File: src/rtl/lfsr_prbs_gen_stream_if.sv
// Valid/ready word stream carrying PRBS output from the generator to its consumer.
interface lfsr_prbs_gen_stream_if #(
   parameter int DATA_WIDTH = 8
);
   logic [DATA_WIDTH-1:0] tdata;
   logic                  tvalid;
   logic                  tready;

   modport master (output tdata, output tvalid, input tready);
   modport slave  (input tdata, input tvalid, output tready);
endinterface

File: src/rtl/lfsr_prbs_gen_stream.sv
// Parallel LFSR PRBS generator with stream output, seed load, burst/continuous modes
// and single-word error injection; the combinational lfsr stepper precedes the top.
module lfsr #(
   parameter int                    LFSR_WIDTH  = 31,
   parameter logic [LFSR_WIDTH-1:0] LFSR_POLY   = 31'h10000001,
   parameter string                 LFSR_CONFIG = "FIBONACCI",
   parameter int                    REVERSE     = 0,
   parameter int                    DATA_WIDTH  = 8,
   parameter string                 STYLE       = "AUTO"
) (
   input  logic [DATA_WIDTH-1:0] data_in,
   input  logic [LFSR_WIDTH-1:0] lfsr_in,
   output logic [DATA_WIDTH-1:0] data_out,
   output logic [LFSR_WIDTH-1:0] lfsr_out
);
   localparam bit IS_GALOIS = (LFSR_CONFIG == "GALOIS");

   // bits[i] is the i-th bit shifted out; the MSB of the state is the output tap
   logic [DATA_WIDTH-1:0] bits;

   function automatic logic [LFSR_WIDTH-1:0] step(input logic [LFSR_WIDTH-1:0] s,
                                                  input logic din);
      logic fb;
      fb = s[LFSR_WIDTH-1] ^ din;
      if (IS_GALOIS)
         step = {s[LFSR_WIDTH-2:0], 1'b0} ^ (fb ? LFSR_POLY : '0);
      else
         step = {s[LFSR_WIDTH-2:0], fb ^ (^(s[LFSR_WIDTH-2:0] & LFSR_POLY[LFSR_WIDTH-1:1]))};
   endfunction

   if (STYLE == "LOOP") begin : g_loop
      always_comb begin
         logic [LFSR_WIDTH-1:0] s;
         s    = lfsr_in;
         bits = '0;
         for (int i = 0; i < DATA_WIDTH; i++) begin
            bits[i] = s[LFSR_WIDTH-1];
            s       = step(s, data_in[DATA_WIDTH-1-i]);
         end
         lfsr_out = s;
      end
   end else begin : g_unrolled
      logic [LFSR_WIDTH-1:0] chain [0:DATA_WIDTH];
      assign chain[0] = lfsr_in;
      for (genvar gi = 0; gi < DATA_WIDTH; gi++) begin : g_stage
         assign bits[gi]      = chain[gi][LFSR_WIDTH-1];
         assign chain[gi+1]   = step(chain[gi], data_in[DATA_WIDTH-1-gi]);
      end
      assign lfsr_out = chain[DATA_WIDTH];
   end

   // first generated bit lands in the MSB unless LSB-first output is requested
   for (genvar gi = 0; gi < DATA_WIDTH; gi++) begin : g_order
      if (REVERSE != 0) begin : g_lsb_first
         assign data_out[gi] = bits[gi];
      end else begin : g_msb_first
         assign data_out[DATA_WIDTH-1-gi] = bits[gi];
      end
   end
endmodule

module lfsr_prbs_gen_stream #(
   parameter int                    LFSR_WIDTH  = 31,
   parameter logic [LFSR_WIDTH-1:0] LFSR_POLY   = 31'h10000001,
   parameter logic [LFSR_WIDTH-1:0] LFSR_INIT   = {LFSR_WIDTH{1'b1}},
   parameter string                 LFSR_CONFIG = "FIBONACCI",
   parameter int                    REVERSE     = 0,
   parameter int                    DATA_WIDTH  = 8,
   parameter string                 STYLE       = "AUTO",
   parameter int                    COUNT_WIDTH = 32
) (
   input  logic                   clk,
   input  logic                   rst,
   input  logic                   start,
   input  logic                   stop,
   input  logic [COUNT_WIDTH-1:0] burst_len,
   input  logic                   seed_load,
   input  logic [LFSR_WIDTH-1:0]  seed_value,
   input  logic                   inject_err,
   lfsr_prbs_gen_stream_if.master m_axis,
   output logic                   busy,
   output logic                   done,
   output logic [COUNT_WIDTH-1:0] word_count
);
   typedef enum logic [1:0] {IDLE, ACTIVE, DRAIN} fsm_t;

   fsm_t                   fsm_reg;
   logic [LFSR_WIDTH-1:0]  state_reg;
   logic [DATA_WIDTH-1:0]  tdata_reg;
   logic                   tvalid_reg;
   logic                   done_reg;
   logic                   busy_reg;
   logic                   err_pending_reg;
   logic [COUNT_WIDTH-1:0] count_reg;
   logic [COUNT_WIDTH-1:0] remaining_reg;

   logic [LFSR_WIDTH-1:0]  seed_eff;
   logic [LFSR_WIDTH-1:0]  lfsr_in;
   logic [LFSR_WIDTH-1:0]  lfsr_out;
   logic [DATA_WIDTH-1:0]  word;
   logic [DATA_WIDTH-1:0]  flip_mask;
   logic [COUNT_WIDTH-1:0] count_inc;
   logic                   xfer;

   // a seed loaded together with start must already feed the first word
   assign seed_eff  = (seed_value == '0) ? LFSR_INIT : seed_value;
   assign lfsr_in   = (fsm_reg == IDLE && seed_load) ? seed_eff : state_reg;
   assign xfer      = tvalid_reg && m_axis.tready;
   assign flip_mask = DATA_WIDTH'(err_pending_reg | inject_err);
   assign count_inc = (count_reg == '1) ? count_reg : count_reg + COUNT_WIDTH'(1);

   lfsr #(
      .LFSR_WIDTH  (LFSR_WIDTH),
      .LFSR_POLY   (LFSR_POLY),
      .LFSR_CONFIG (LFSR_CONFIG),
      .REVERSE     (REVERSE),
      .DATA_WIDTH  (DATA_WIDTH),
      .STYLE       (STYLE)
   ) u_lfsr (
      .data_in  ({DATA_WIDTH{1'b0}}),
      .lfsr_in  (lfsr_in),
      .data_out (word),
      .lfsr_out (lfsr_out)
   );

   always_ff @(posedge clk or posedge rst) begin
      if (rst) begin
         fsm_reg         <= IDLE;
         state_reg       <= LFSR_INIT;
         tdata_reg       <= '0;
         tvalid_reg      <= 1'b0;
         done_reg        <= 1'b0;
         busy_reg        <= 1'b0;
         err_pending_reg <= 1'b0;
         count_reg       <= '0;
         remaining_reg   <= '0;
      end else begin
         done_reg <= 1'b0;
         if (inject_err)
            err_pending_reg <= 1'b1;
         case (fsm_reg)
            IDLE: begin
               if (seed_load)
                  state_reg <= seed_eff;
               if (start && !stop) begin
                  fsm_reg         <= ACTIVE;
                  busy_reg        <= 1'b1;
                  count_reg       <= '0;
                  remaining_reg   <= burst_len;
                  tdata_reg       <= word ^ flip_mask;
                  state_reg       <= lfsr_out;
                  tvalid_reg      <= 1'b1;
                  err_pending_reg <= 1'b0;
               end
            end
            ACTIVE: begin
               if (xfer) begin
                  count_reg <= count_inc;
                  // remaining stays 0 throughout a continuous run
                  if (remaining_reg != '0)
                     remaining_reg <= remaining_reg - COUNT_WIDTH'(1);
                  if (stop || remaining_reg == COUNT_WIDTH'(1)) begin
                     tvalid_reg <= 1'b0;
                     done_reg   <= 1'b1;
                     busy_reg   <= 1'b0;
                     fsm_reg    <= IDLE;
                  end else begin
                     tdata_reg       <= word ^ flip_mask;
                     state_reg       <= lfsr_out;
                     tvalid_reg      <= 1'b1;
                     err_pending_reg <= 1'b0;
                  end
               end else if (stop) begin
                  fsm_reg <= DRAIN;
               end
            end
            DRAIN: begin
               if (xfer) begin
                  count_reg  <= count_inc;
                  tvalid_reg <= 1'b0;
                  done_reg   <= 1'b1;
                  busy_reg   <= 1'b0;
                  fsm_reg    <= IDLE;
               end
            end
            default: fsm_reg <= IDLE;
         endcase
      end
   end

   assign m_axis.tdata  = tdata_reg;
   assign m_axis.tvalid = tvalid_reg;
   assign busy          = busy_reg;
   assign done          = done_reg;
   assign word_count    = count_reg;
endmodule

File: src/flat_wrapper.sv
// flat-port wrapper written by rule: the top's interface ports become plain ports
module lfsr_prbs_gen_stream_flat 
#(
   parameter int                    LFSR_WIDTH  = 31,
   parameter logic [LFSR_WIDTH-1:0] LFSR_POLY   = 31'h10000001,
   parameter logic [LFSR_WIDTH-1:0] LFSR_INIT   = {LFSR_WIDTH{1'b1}},
   parameter string                 LFSR_CONFIG = "         ",
   parameter int                    REVERSE     = 0,
   parameter int                    DATA_WIDTH  = 8,
   parameter string                 STYLE       = "    ",
   parameter int                    COUNT_WIDTH = 32
)
  (clk, rst, start, stop, burst_len, seed_load, seed_value, inject_err, busy, done, word_count, m_axis_tdata, m_axis_tvalid, m_axis_tready);
  lfsr_prbs_gen_stream_if #(.DATA_WIDTH(DATA_WIDTH)) m_axis_i ();
  input  logic clk;
  input  logic rst;
  input  logic start;
  input  logic stop;
  input  logic [COUNT_WIDTH-1:0] burst_len;
  input  logic seed_load;
  input  logic [LFSR_WIDTH-1:0] seed_value;
  input  logic inject_err;
  output logic busy;
  output logic done;
  output logic [COUNT_WIDTH-1:0] word_count;
  output wire logic [$bits(m_axis_i.tdata)-1:0] m_axis_tdata;
  output wire logic [$bits(m_axis_i.tvalid)-1:0] m_axis_tvalid;
  input wire logic [$bits(m_axis_i.tready)-1:0] m_axis_tready;
  assign m_axis_tdata = m_axis_i.tdata;
  assign m_axis_tvalid = m_axis_i.tvalid;
  assign m_axis_i.tready = m_axis_tready;
  lfsr_prbs_gen_stream #(.LFSR_WIDTH(LFSR_WIDTH), .LFSR_POLY(LFSR_POLY), .LFSR_INIT(LFSR_INIT), .LFSR_CONFIG(LFSR_CONFIG), .REVERSE(REVERSE), .DATA_WIDTH(DATA_WIDTH), .STYLE(STYLE), .COUNT_WIDTH(COUNT_WIDTH)) u_core (.clk(clk), .rst(rst), .start(start), .stop(stop), .burst_len(burst_len), .seed_load(seed_load), .seed_value(seed_value), .inject_err(inject_err), .m_axis(m_axis_i), .busy(busy), .done(done), .word_count(word_count));
endmodule
File: config.mk
export PLATFORM = ihp-sg13g2
export DESIGN_NAME = lfsr_prbs_gen_stream_flat
export DESIGN_NICKNAME = d
export VERILOG_FILES = /design/src/rtl/lfsr_prbs_gen_stream_if.sv /design/src/rtl/lfsr_prbs_gen_stream.sv /design/src/flat_wrapper.sv
export SDC_FILE = /design/constraint.sdc
export NUM_CORES = 1
export LEC_CHECK = 0
export ABC_AREA = 1
export ABC_CLOCK_PERIOD_IN_PS = 3300
export BUFFER_PORTS_ARGS = -buffer_cell sg13g2_buf_2
export CORE_ASPECT_RATIO = 1.4
export CORE_UTILIZATION = 40
export CTS_BUF_LIST = sg13g2_buf_8
export DETAILED_ROUTE_END_ITERATION = 8
export PLACE_DENSITY = 0.6
export SYNTH_ARGS = -nofsm -noshare
export SYNTH_HDL_FRONTEND = slang
export SYNTH_HIERARCHICAL = 1
export SYNTH_SLANG_ARGS = --single-unit
export TNS_END_PERCENT = 30
File: constraint.sdc
create_clock -name clk -period 3.3 [get_ports clk]
set_input_delay 0.66 -clock clk [delete_from_list [all_inputs] [get_ports clk]]
set_output_delay 0.66 -clock clk [all_outputs]
set_load 0.02 [all_outputs]
==> run_results.csv, run 1 <==
group,metric,value,unit
cts,cts_buffer_depth,2,
sta,drv_fanout,1,
logic_synthesis,yosysTopAreaCellShare,42.30,%
floorplanning,fp.dieW,185.1,um
cts,cts_tree,"built",
logic_synthesis,synth_cell_types,31,
floorplanning,n_tap_cell,0,
drt,first_iter_violations,324,
global_route,grt_antenna_before_repair,0,
global_route,grt_pass1_wl,42870,um
critical_path,arrival,3230,ps
cts,numCtsBuffers,17,
sta,finClkSkew,5.454,ps
cts,hold_buffers,0,
place,dp_hpwl,22040,um
layout,final_common_cell,"nand2_1",
power,p_int,3.725,mW
drt,wl_metal4,685,um
layout,insertedDiodeCount,0,
cts,clk_latency,230,ps
global_route,grt_max_degree,17,
critical_path,crit_type,"reg2reg",
layout,nets,1260,
power,p_sw_share,35.23,%
power,cellPowerDensity,396.9,nW/um^2
logic_synthesis,yosysWarnings,5,
logic_synthesis,ys_seq_elements,109,
place,portBuffers,112,
layout,final_cell_mix,"nand2_1 (178), nor2_1 (125), buf_2 (120), inv_1 (117), buf_1 (110)",
logic_synthesis,avgSynthCellArea,12.64,sq um
critical_path,start_kind,"flip-flop",
sta,layout_worst_path_cycle_share,94.43,%
floorplanning,rows,55,
floorplanning,die-area,45400,sq um
logic_synthesis,ys_seq_area_share,42.30,%
power,p_sw,2.027,mW
drt,wl_metal3,11330,um
outcome,outcome,"finished with violations",
drt,vias,6771,
drt,post_drt_wl_per_cell,23.27,um
drt,drc,0,
sta,hold_ws,288.3,ps
cts,path_clk_slew,30,ps
sta,worst_slack,184.0,ps
logic_synthesis,synth_area_leaders,"dfrbpq_1 (42%), nand2_1 (10%), o21ai_1 (7.3%)",
sta,setup_viol,0,
global_route,grt-ovfl-total,0,
sta,final_max_slew_viol_count,0,
floorplanning,initial_core_util,40.55,%
power,power_frac_comb,40.8,%
drt,wirelength_metal2,15710,um
cts,cts.sinks,109,
layout,area_delta_synth_final,14.80,%
drt,wl,27720,um
cts,root_buffer,"buf_8",
layout,drive_above_1_share,13.27,%
layout,utilization,46.55,%
place,place.gp.congestion,0.4990,
sta,tightest_slew,327.9,ps
logic_synthesis,yosysTopAreaCell,"dfrbpq_1",
power,irDropWorstVdd,27.09,mV
drt,first_pass_iters,4,
drt,via_per_inst,5.685,
critical_path,critPathRequiredTime,3420,ps
min_path,hp-class,"reg2reg",
power,pwr-share-clk,12.4,%
layout,fillCellCount,2017,
logic_synthesis,synth_cells,999,
place,pre_cts_ws,-7.847,ps
floorplanning,fp.dieH,245.2,um
sta,fin_crit,3116,ps
critical_path,critPathMaxFanout,5,
logic_synthesis,synth_area,12620,sq um
sta,final_hold_viol_count,0,
sta,rsz0062_at_grt,"true",
power,p_seq_share,46.8,%
global_route,grt_pass1_vias,6570,
critical_path,end_kind,"flip-flop",
sta,clock.fmax,320.9,MHz
floorplanning,ios,113,
flow_run,maxCapViolations,0,
cts,h-tree-depth,4,
floorplanning,core-area,31140,sq um
drt,ant_nets,0,
outcome,violations,"fanout limit",
sta,relSlewSlack,86.92,%
power,power.leakage,1081,nW
global_route,grt_usage,8.116,%
## path summary, 6_finish.rpt
kind / start / endpoint / slack (ps) / depth (start not counted)
worst max-delay path: u_core/word_count[0]$_DFFE_PP0P_ / u_core/word_count[31]$_DFFE_PP0P_ / 180 / 24
worst min-delay path: u_core/m_axis.tdata[0]$_DFFE_PP0P_ / u_core/m_axis.tdata[0]$_DFFE_PP0P_ / 290 / 2
worst max register to register: u_core/word_count[0]$_DFFE_PP0P_ / u_core/word_count[31]$_DFFE_PP0P_ / 180 / 24
worst min register to register: u_core/m_axis.tdata[0]$_DFFE_PP0P_ / u_core/m_axis.tdata[0]$_DFFE_PP0P_ / 290 / 2
max in group asynchronous: rst / u_core/word_count[20]$_DFFE_PP0P_ / 1700 / 5
min in group asynchronous: rst / u_core/state_reg[14]$_DFFE_PP1P_ / 830 / 2
## logic make-up (layout without fill, tap and decap cells)
group | after synthesis | after routing | share of synthesized area (%)
AOI/OAI and AO/OA | 191 | 191 | 14.00
xor gates and xnor gates | 11 | 11 | 1.265
buffers and inverters | 198 | 367 | 10.12
DFF | 109 | 109 | 42.30
and+or+nand+nor | 481 | 481 | 31.12
muxes | 8 | 8 | 1.150
other | 1 | 24 | 0.05749
## power groups by stage
stage / clock network [mW] / logic (mW) / registers, mW
2_1_floorplan: 0 / 1.72 / 2.71
3_3_place_gp: 0 / 2.30 / 2.71
3_5_place_dp: 0 / 2.31 / 2.72
4_1_cts: 0.732 / 2.33 / 2.69
5_1_grt: 0.778 / 2.67 / 2.73
6_report: 0.712 / 2.35 / 2.69
## cells in the mapped netlist
cell type	instances
nor4_1	8
or4_1	2
nor2_1	127
buf_2	9
nand3b_1	2
inv_2	1
and3_1	1
a21oi_1	79
o21ai_1	102
dfrbpq_1	109
nor3_2	8
nor2b_1	4
nand2b_1	19
nand4_1	11
buf_4	2
xnor2_1	10
a21o_1	7
inv_1	114
nand3_1	58
a22oi_1	2
tielo	1
nor2_2	1
xor2_1	1
buf_8	1
a221oi_1	1
buf_1	71
nor3_1	52
nand2_1	181
mux2_1	8
nand2_2	4
and2_1	3
## worst max-delay path, stage by stage, from the launching register on
cell and delay (ps):
dfrbpq_1 220, nand2_2 80, nor3_2 110, nand4_1 180
nor3_2 180, nand4_1 220, nor3_2 170, nand4_1 180
nor3_2 150, nand4_1 120, buf_2 110, nor3_2 120
nand4_1 200, nor3_2 150, nand4_1 170, buf_1 110
buf_1 70, buf_1 60, buf_1 60, buf_1 70
buf_1 80, nand2_1 40, nor2_1 40, nand2_1 50
nand2_1 60
## cell type report
| cell class | count | area, sq um | area share (%) |
|---|---|---|---|
| Sequential cell | 109 | 5340 | 36.84 |
| Clock inverter | 3 | 16.33 | 0.1127 |
| Multi-Input combinational cell | 691 | 6018 | 41.52 |
| Clock buffer | 17 | 401.0 | 2.767 |
| Timing Repair Buffer | 232 | 1916 | 13.22 |
| Tie cell | 24 | 174.2 | 1.202 |
| Inverter | 115 | 627.8 | 4.332 |
## timing repair
item                                    4_1_cts  5_1_grt
pin swaps                                     0       14
hold endpoints to repair                      0        0
endpoints found under the setup margin        4       64
setup buffers                                 0       28
gates cloned                                  0        0
resized for setup                             1       13
## per-layer routing
layer   GRT usage, %  vias up  share of wire (%)
Metal5             0        -                  0
Metal4       0.04773        0                2.5
Metal3         11.94      103                 41
Metal2         21.30     3011                 57
Metal1             -     3657                  -
## metrics by stage
stage	instance area, sq um	power [mW]	cells	setup TNS [ps]
2_1_floorplan	12790	4.436	1022	0
3_3_place_gp	13830	5.006	1143	0
3_5_place_dp	13830	5.028	1143	-9.210
4_1_cts	14250	5.755	1163	0
5_1_grt	14490	6.184	1191	-1083
6_report	14490	5.752	1191	0
No activity file was read; power rests on OpenSTA's default activity.
==> run 2, diff against run 1 <==
Settings changed: CORE_UTILIZATION 40 to 50, PLACE_DENSITY 0.6 to 0.72.
==> run_results.csv, run 2 (synthesis results as in run 1) <==
group,metric,value,unit
cts,cts.sinks,109,
layout,insertedDiodeCount,0,
critical_path,end_kind,"flip-flop",
sta,final_max_slew_viol_count,0,
place,portBuffers,112,
floorplanning,die-area,37750,sq um
layout,final_cell_mix,"nand2_1 (179), buf_2 (127), nor2_1 (126), inv_1 (117), dfrbpq_1 (109)",
critical_path,critPathMaxFanout,7,
sta,relSlewSlack,83.34,%
cts,root_buffer,"buf_8",
drt,post_drt_wl_per_cell,22.04,um
sta,setup_tns,0,ps
critical_path,critPathRequiredTime,3410,ps
global_route,grt_pass1_vias,6701,
floorplanning,initial_core_util,50.90,%
critical_path,crit_slowest_cell,"dfrbpq_1",
cts,numCtsBuffers,17,
floorplanning,ios,113,
global_route,grt-ovfl-total,0,
sta,finClkSkew,4.258,ps
drt,vias,6816,
power,irDropWorstVdd,13.30,mV
drt,wl,25920,um
drt,via_per_inst,5.796,
floorplanning,n_tap_cell,0,
layout,final_common_cell,"nand2_1",
min_path,hp-class,"reg2reg",
sta,final_hold_viol_count,0,
outcome,outcome,"finished with violations",
place,dp_hpwl,20820,um
critical_path,crit_type,"reg2reg",
power,cellPowerDensity,397.3,nW/um^2
drt,drc,0,
sta,tightest_slew,417.6,ps
layout,area_delta_synth_final,13.93,%
critical_path,start_kind,"flip-flop",
flow_run,maxCapViolations,0,
sta,clock.fmax,321.0,MHz
floorplanning,rows,49,
sta,setup_viol,0,
cts,clk_latency,230,ps
outcome,violations,"fanout limit",
cts,hold_buffers,0,
cts,cts_tree,"built",
place,place.gp.congestion,0.5186,
layout,nets,1245,
global_route,grt_pass1_wl,41050,um
cts,cts_buffer_depth,2,
sta,hold_ws,300.3,ps
cts,h-tree-depth,4,
critical_path,arrival,3230,ps
floorplanning,fp.dieH,223.0,um
global_route,grt_antenna_before_repair,0,
drt,first_pass_iters,4,
drt,first_iter_violations,356,
power,power.total,5.714,mW
cts,path_clk_slew,30,ps
sta,fin_crit,3115,ps
layout,drive_above_1_share,13.78,%
floorplanning,core-area,24800,sq um
critical_path,crit_chain,"nand2_2, nor3_2, nand4_1, nor3_2, nand4_1, nor3_2, nand4_1, nor3_2, nand4_1, buf_2, nor3_2, nand4_1, buf_2, nor3_2, nand4_1, nand2_2, buf_2, buf_2, nand3_1, nand2_1",
layout,fillCellCount,1480,
global_route,grt_usage,9.370,%
critical_path,cpPeakStageDelay,230,ps
sta,drv_fanout,1,
drt,ant_nets,0,
global_route,grt_max_degree,17,
floorplanning,fp.dieW,169.3,um
sta,layout_worst_path_cycle_share,94.41,%
power,power.leakage,699.1,nW
-- run 2: changes by cell type in the layout (fill, tap and decap cells not counted), sizes merged --
cell  previous run  this run
buf            249       234
-- run 2: final cells by class --
class | instances | area [sq um] | share of cell area [%]
Inverter | 115 | 627.8 | 4.365
Clock buffer | 17 | 401.0 | 2.788
Timing Repair Buffer | 217 | 1813 | 12.60
Sequential cell | 109 | 5340 | 37.13
Multi-Input combinational cell | 691 | 6011 | 41.79
Clock inverter | 3 | 16.33 | 0.1135
Tie cell | 24 | 174.2 | 1.211
-- run 2: power by group --
group          internal (mW)  switching [mW]
clock                  0.379           0.318
sequential              2.51           0.181
combinational          0.833            1.49
-- run 2: worst max-delay path: cells and delay by family, from the launching register on --
kind	cells	cell delay (ps)
buffers and inverters	4	500
and+or+nand+nor	16	2270
DFF	1	230
-- run 2: per-stage QoR --
| stage | std cells | setup WS [ps] | utilization (%) | area (sq um) |
|---|---|---|---|---|
| CTS | 1163 | 177.8 | 57.46 | 14250 |
| global placement | 1143 | 326.9 | 55.78 | 13830 |
| floorplan | 1022 | 560.2 | - | 12790 |
| detailed placement | 1143 | 196.6 | 55.78 | 13830 |
| finish | 1176 | 184.6 | 57.98 | 14380 |
| global route | 1176 | -51.83 | 57.98 | 14380 |
-- run 2: timing repair --
action | 4_1_cts | 5_1_grt
gates resized for setup | 0 | 13
setup endpoints to repair | 0 | 58
setup buffers | 0 | 13
-- run 2: routing by layer --
layer	share of wire, %	wire length (um)	global-route usage [%]	vias to the layer above
Metal1	-	-	-	3630
Metal2	56	14530	25.33	3028
Metal3	41	10580	13.46	158
Metal4	3.1	814	0.08522	0
Metal5	0	0	0	-
-- run 2: worst paths after layout --
| path | cells after the start | from | slack, ps | end |
|---|---|---|---|---|
| max in group asynchronous | 5 | rst | 1730 | u_core/remaining_reg[5]$_DFFE_PP0P_ |
| worst max register to register | 20 | u_core/word_count[0]$_DFFE_PP0P_ | 180 | u_core/word_count[27]$_DFFE_PP0P_ |
| min in group asynchronous | 2 | rst | 800 | u_core/word_count[26]$_DFFE_PP0P_ |
| worst max-delay path | 20 | u_core/word_count[0]$_DFFE_PP0P_ | 180 | u_core/word_count[27]$_DFFE_PP0P_ |
| worst min-delay path | 2 | u_core/state_reg[11]$_DFFE_PP1P_ | 300 | u_core/state_reg[11]$_DFFE_PP1P_ |
| worst min register to register | 2 | u_core/state_reg[11]$_DFFE_PP1P_ | 300 | u_core/state_reg[11]$_DFFE_PP1P_ |
==> run 3, diff against run 2 <==
Settings changed: CORE_ASPECT_RATIO 1.4 to 0.75.
==> run_results.csv, run 3 (synthesis results as in run 1) <==
group,metric,value,unit
cts,cts.sinks,109,
floorplanning,rows,36,
sta,layout_worst_path_cycle_share,96.80,%
sta,worst_slack,105.7,ps
sta,fin_crit,3194,ps
cts,numCtsBuffers,17,
floorplanning,fp.dieH,172.6,um
floorplanning,ios,113,
outcome,violations,"fanout limit",
sta,final_max_slew_viol_count,0,
global_route,grt_usage,9.163,%
sta,tightest_slew,388.8,ps
critical_path,end_kind,"flip-flop",
drt,via_per_inst,5.699,
floorplanning,initial_core_util,50.73,%
drt,ant_nets,0,
cts,h-tree-depth,4,
sta,finClkSkew,6.120,ps
sta,clock.fmax,313.1,MHz
flow_run,maxCapViolations,0,
drt,vias,6782,
place,place.gp.congestion,0.5008,
drt,wirelength_metal2,12980,um
critical_path,crit_type,"reg2reg",
critical_path,critPathMaxFanout,8,
floorplanning,core-area,24890,sq um
cts,cts_buffer_depth,2,
place,dp_hpwl,20600,um
cts,clk_latency,240,ps
layout,area_delta_synth_final,14.69,%
outcome,outcome,"finished with violations",
drt,wl,25760,um
place,portBuffers,112,
global_route,grt_pass1_wl,41160,um
floorplanning,die-area,37710,sq um
critical_path,critPathRequiredTime,3410,ps
sta,drv_fanout,1,
floorplanning,n_tap_cell,0,
global_route,grt_antenna_before_repair,0,
layout,insertedDiodeCount,0,
sta,hold_ws,301.3,ps
global_route,grt-ovfl-total,0,
power,power.leakage,702.7,nW
sta,final_hold_viol_count,0,
drt,wl_metal4,439,um
drt,first_iter_violations,281,
sta,relSlewSlack,84.49,%
layout,final_common_cell,"nand2_1",
min_path,holdPathStages,2,
drt,post_drt_wl_per_cell,21.64,um
drt,first_pass_iters,4,
global_route,grt_max_degree,17,
drt,drc,0,
cts,cts_tree,"built",
layout,drive_above_1_share,13.28,%
sta,rsz0062_at_grt,"true",
power,irDropWorstVdd,11.60,mV
global_route,grt_pass1_vias,6955,
place,pre_cts_ws,28.90,ps
cts,path_clk_slew,30,ps
critical_path,arrival,3310,ps
cts,root_buffer,"buf_8",
layout,final_cell_mix,"nand2_1 (178), nor2_1 (126), buf_2 (121), inv_1 (117), buf_1 (109)",
sta,setup_tns,0,ps
sta,setup_viol,0,
critical_path,start_kind,"flip-flop",
critical_path,r2r_cells,21,
floorplanning,fp.dieW,218.5,um
min_path,hp-class,"reg2reg",
drt,wl_metal3,12320,um
power,cellPowerDensity,395.1,nW/um^2
layout,nets,1259,
[run 3: routing by layer]
layer   GRT usage, %  vias up  part of all wire [%]
Metal3         16.07      100                    48
Metal2         21.16     3029                    50
Metal1             -     3650                     -
Metal4             0        3                   1.7
Metal5             0        -                 0.093
[run 3: final cells by class]
type	count	area, sq um
tie	24	174.2
clock buffer	17	401.0
inverter	115	627.8
timing repair buffer	231	1903
sequential	109	5342
fill	1469	10410
multi-input combinational	691	6015
clock inverter	3	16.33
[run 3: per-stage QoR]
stage | cells | power [mW] | utilization [%] | instance area, sq um
final | 1190 | 5.721 | 58.18 | 14480
after global routing | 1190 | 6.143 | 58.18 | 14480
after CTS | 1167 | 5.701 | 57.36 | 14280
after detailed placement | 1147 | 4.994 | 55.69 | 13860
after global placement | 1147 | 4.950 | 55.69 | 13860
after floorplan | 1022 | 4.436 | - | 12790
[run 3: worst paths after layout]
path	to	start	slack [ps]
setup / recovery	u_core/word_count[14]$_DFFE_PP0P_	u_core/word_count[1]$_DFFE_PP0P_	110
hold / removal	u_core/state_reg[28]$_DFFE_PP1P_	u_core/state_reg[28]$_DFFE_PP1P_	300
setup reg to reg	u_core/word_count[14]$_DFFE_PP0P_	u_core/word_count[1]$_DFFE_PP0P_	110
hold reg to reg	u_core/state_reg[28]$_DFFE_PP1P_	u_core/state_reg[28]$_DFFE_PP1P_	300
max in group asynchronous	u_core/remaining_reg[2]$_DFFE_PP0P_	rst	1740
min in group asynchronous	u_core/state_reg[12]$_DFFE_PP1P_	rst	800
[run 3: worst max-delay path: stages (launching register included)]
cell	delay [ps]
dfrbpq_1	220
nand2_2	90
nor3_2	120
nand4_1	140
buf_2	120
nor3_2	130
nand4_1	210
nor3_2	180
nand4_1	220
nor3_2	150
nand4_1	210
nor3_2	170
nand4_1	140
buf_2	120
nor3_2	130
nand4_1	140
buf_2	120
nand2_2	40
buf_2	120
buf_4	140
nand3_1	110
nand2_1	70
[run 3: power by group]
part           switching (mW)  internal, mW
logic                    1.50         0.828
clock network           0.314         0.378
registers               0.189          2.51
total                    2.00          3.72
[run 3: timing repair]
item                                    CTS  global route
endpoints found under the setup margin    0            61
setup buffers                             0            23
resized for setup                         0            11
hold buffers                              0             0
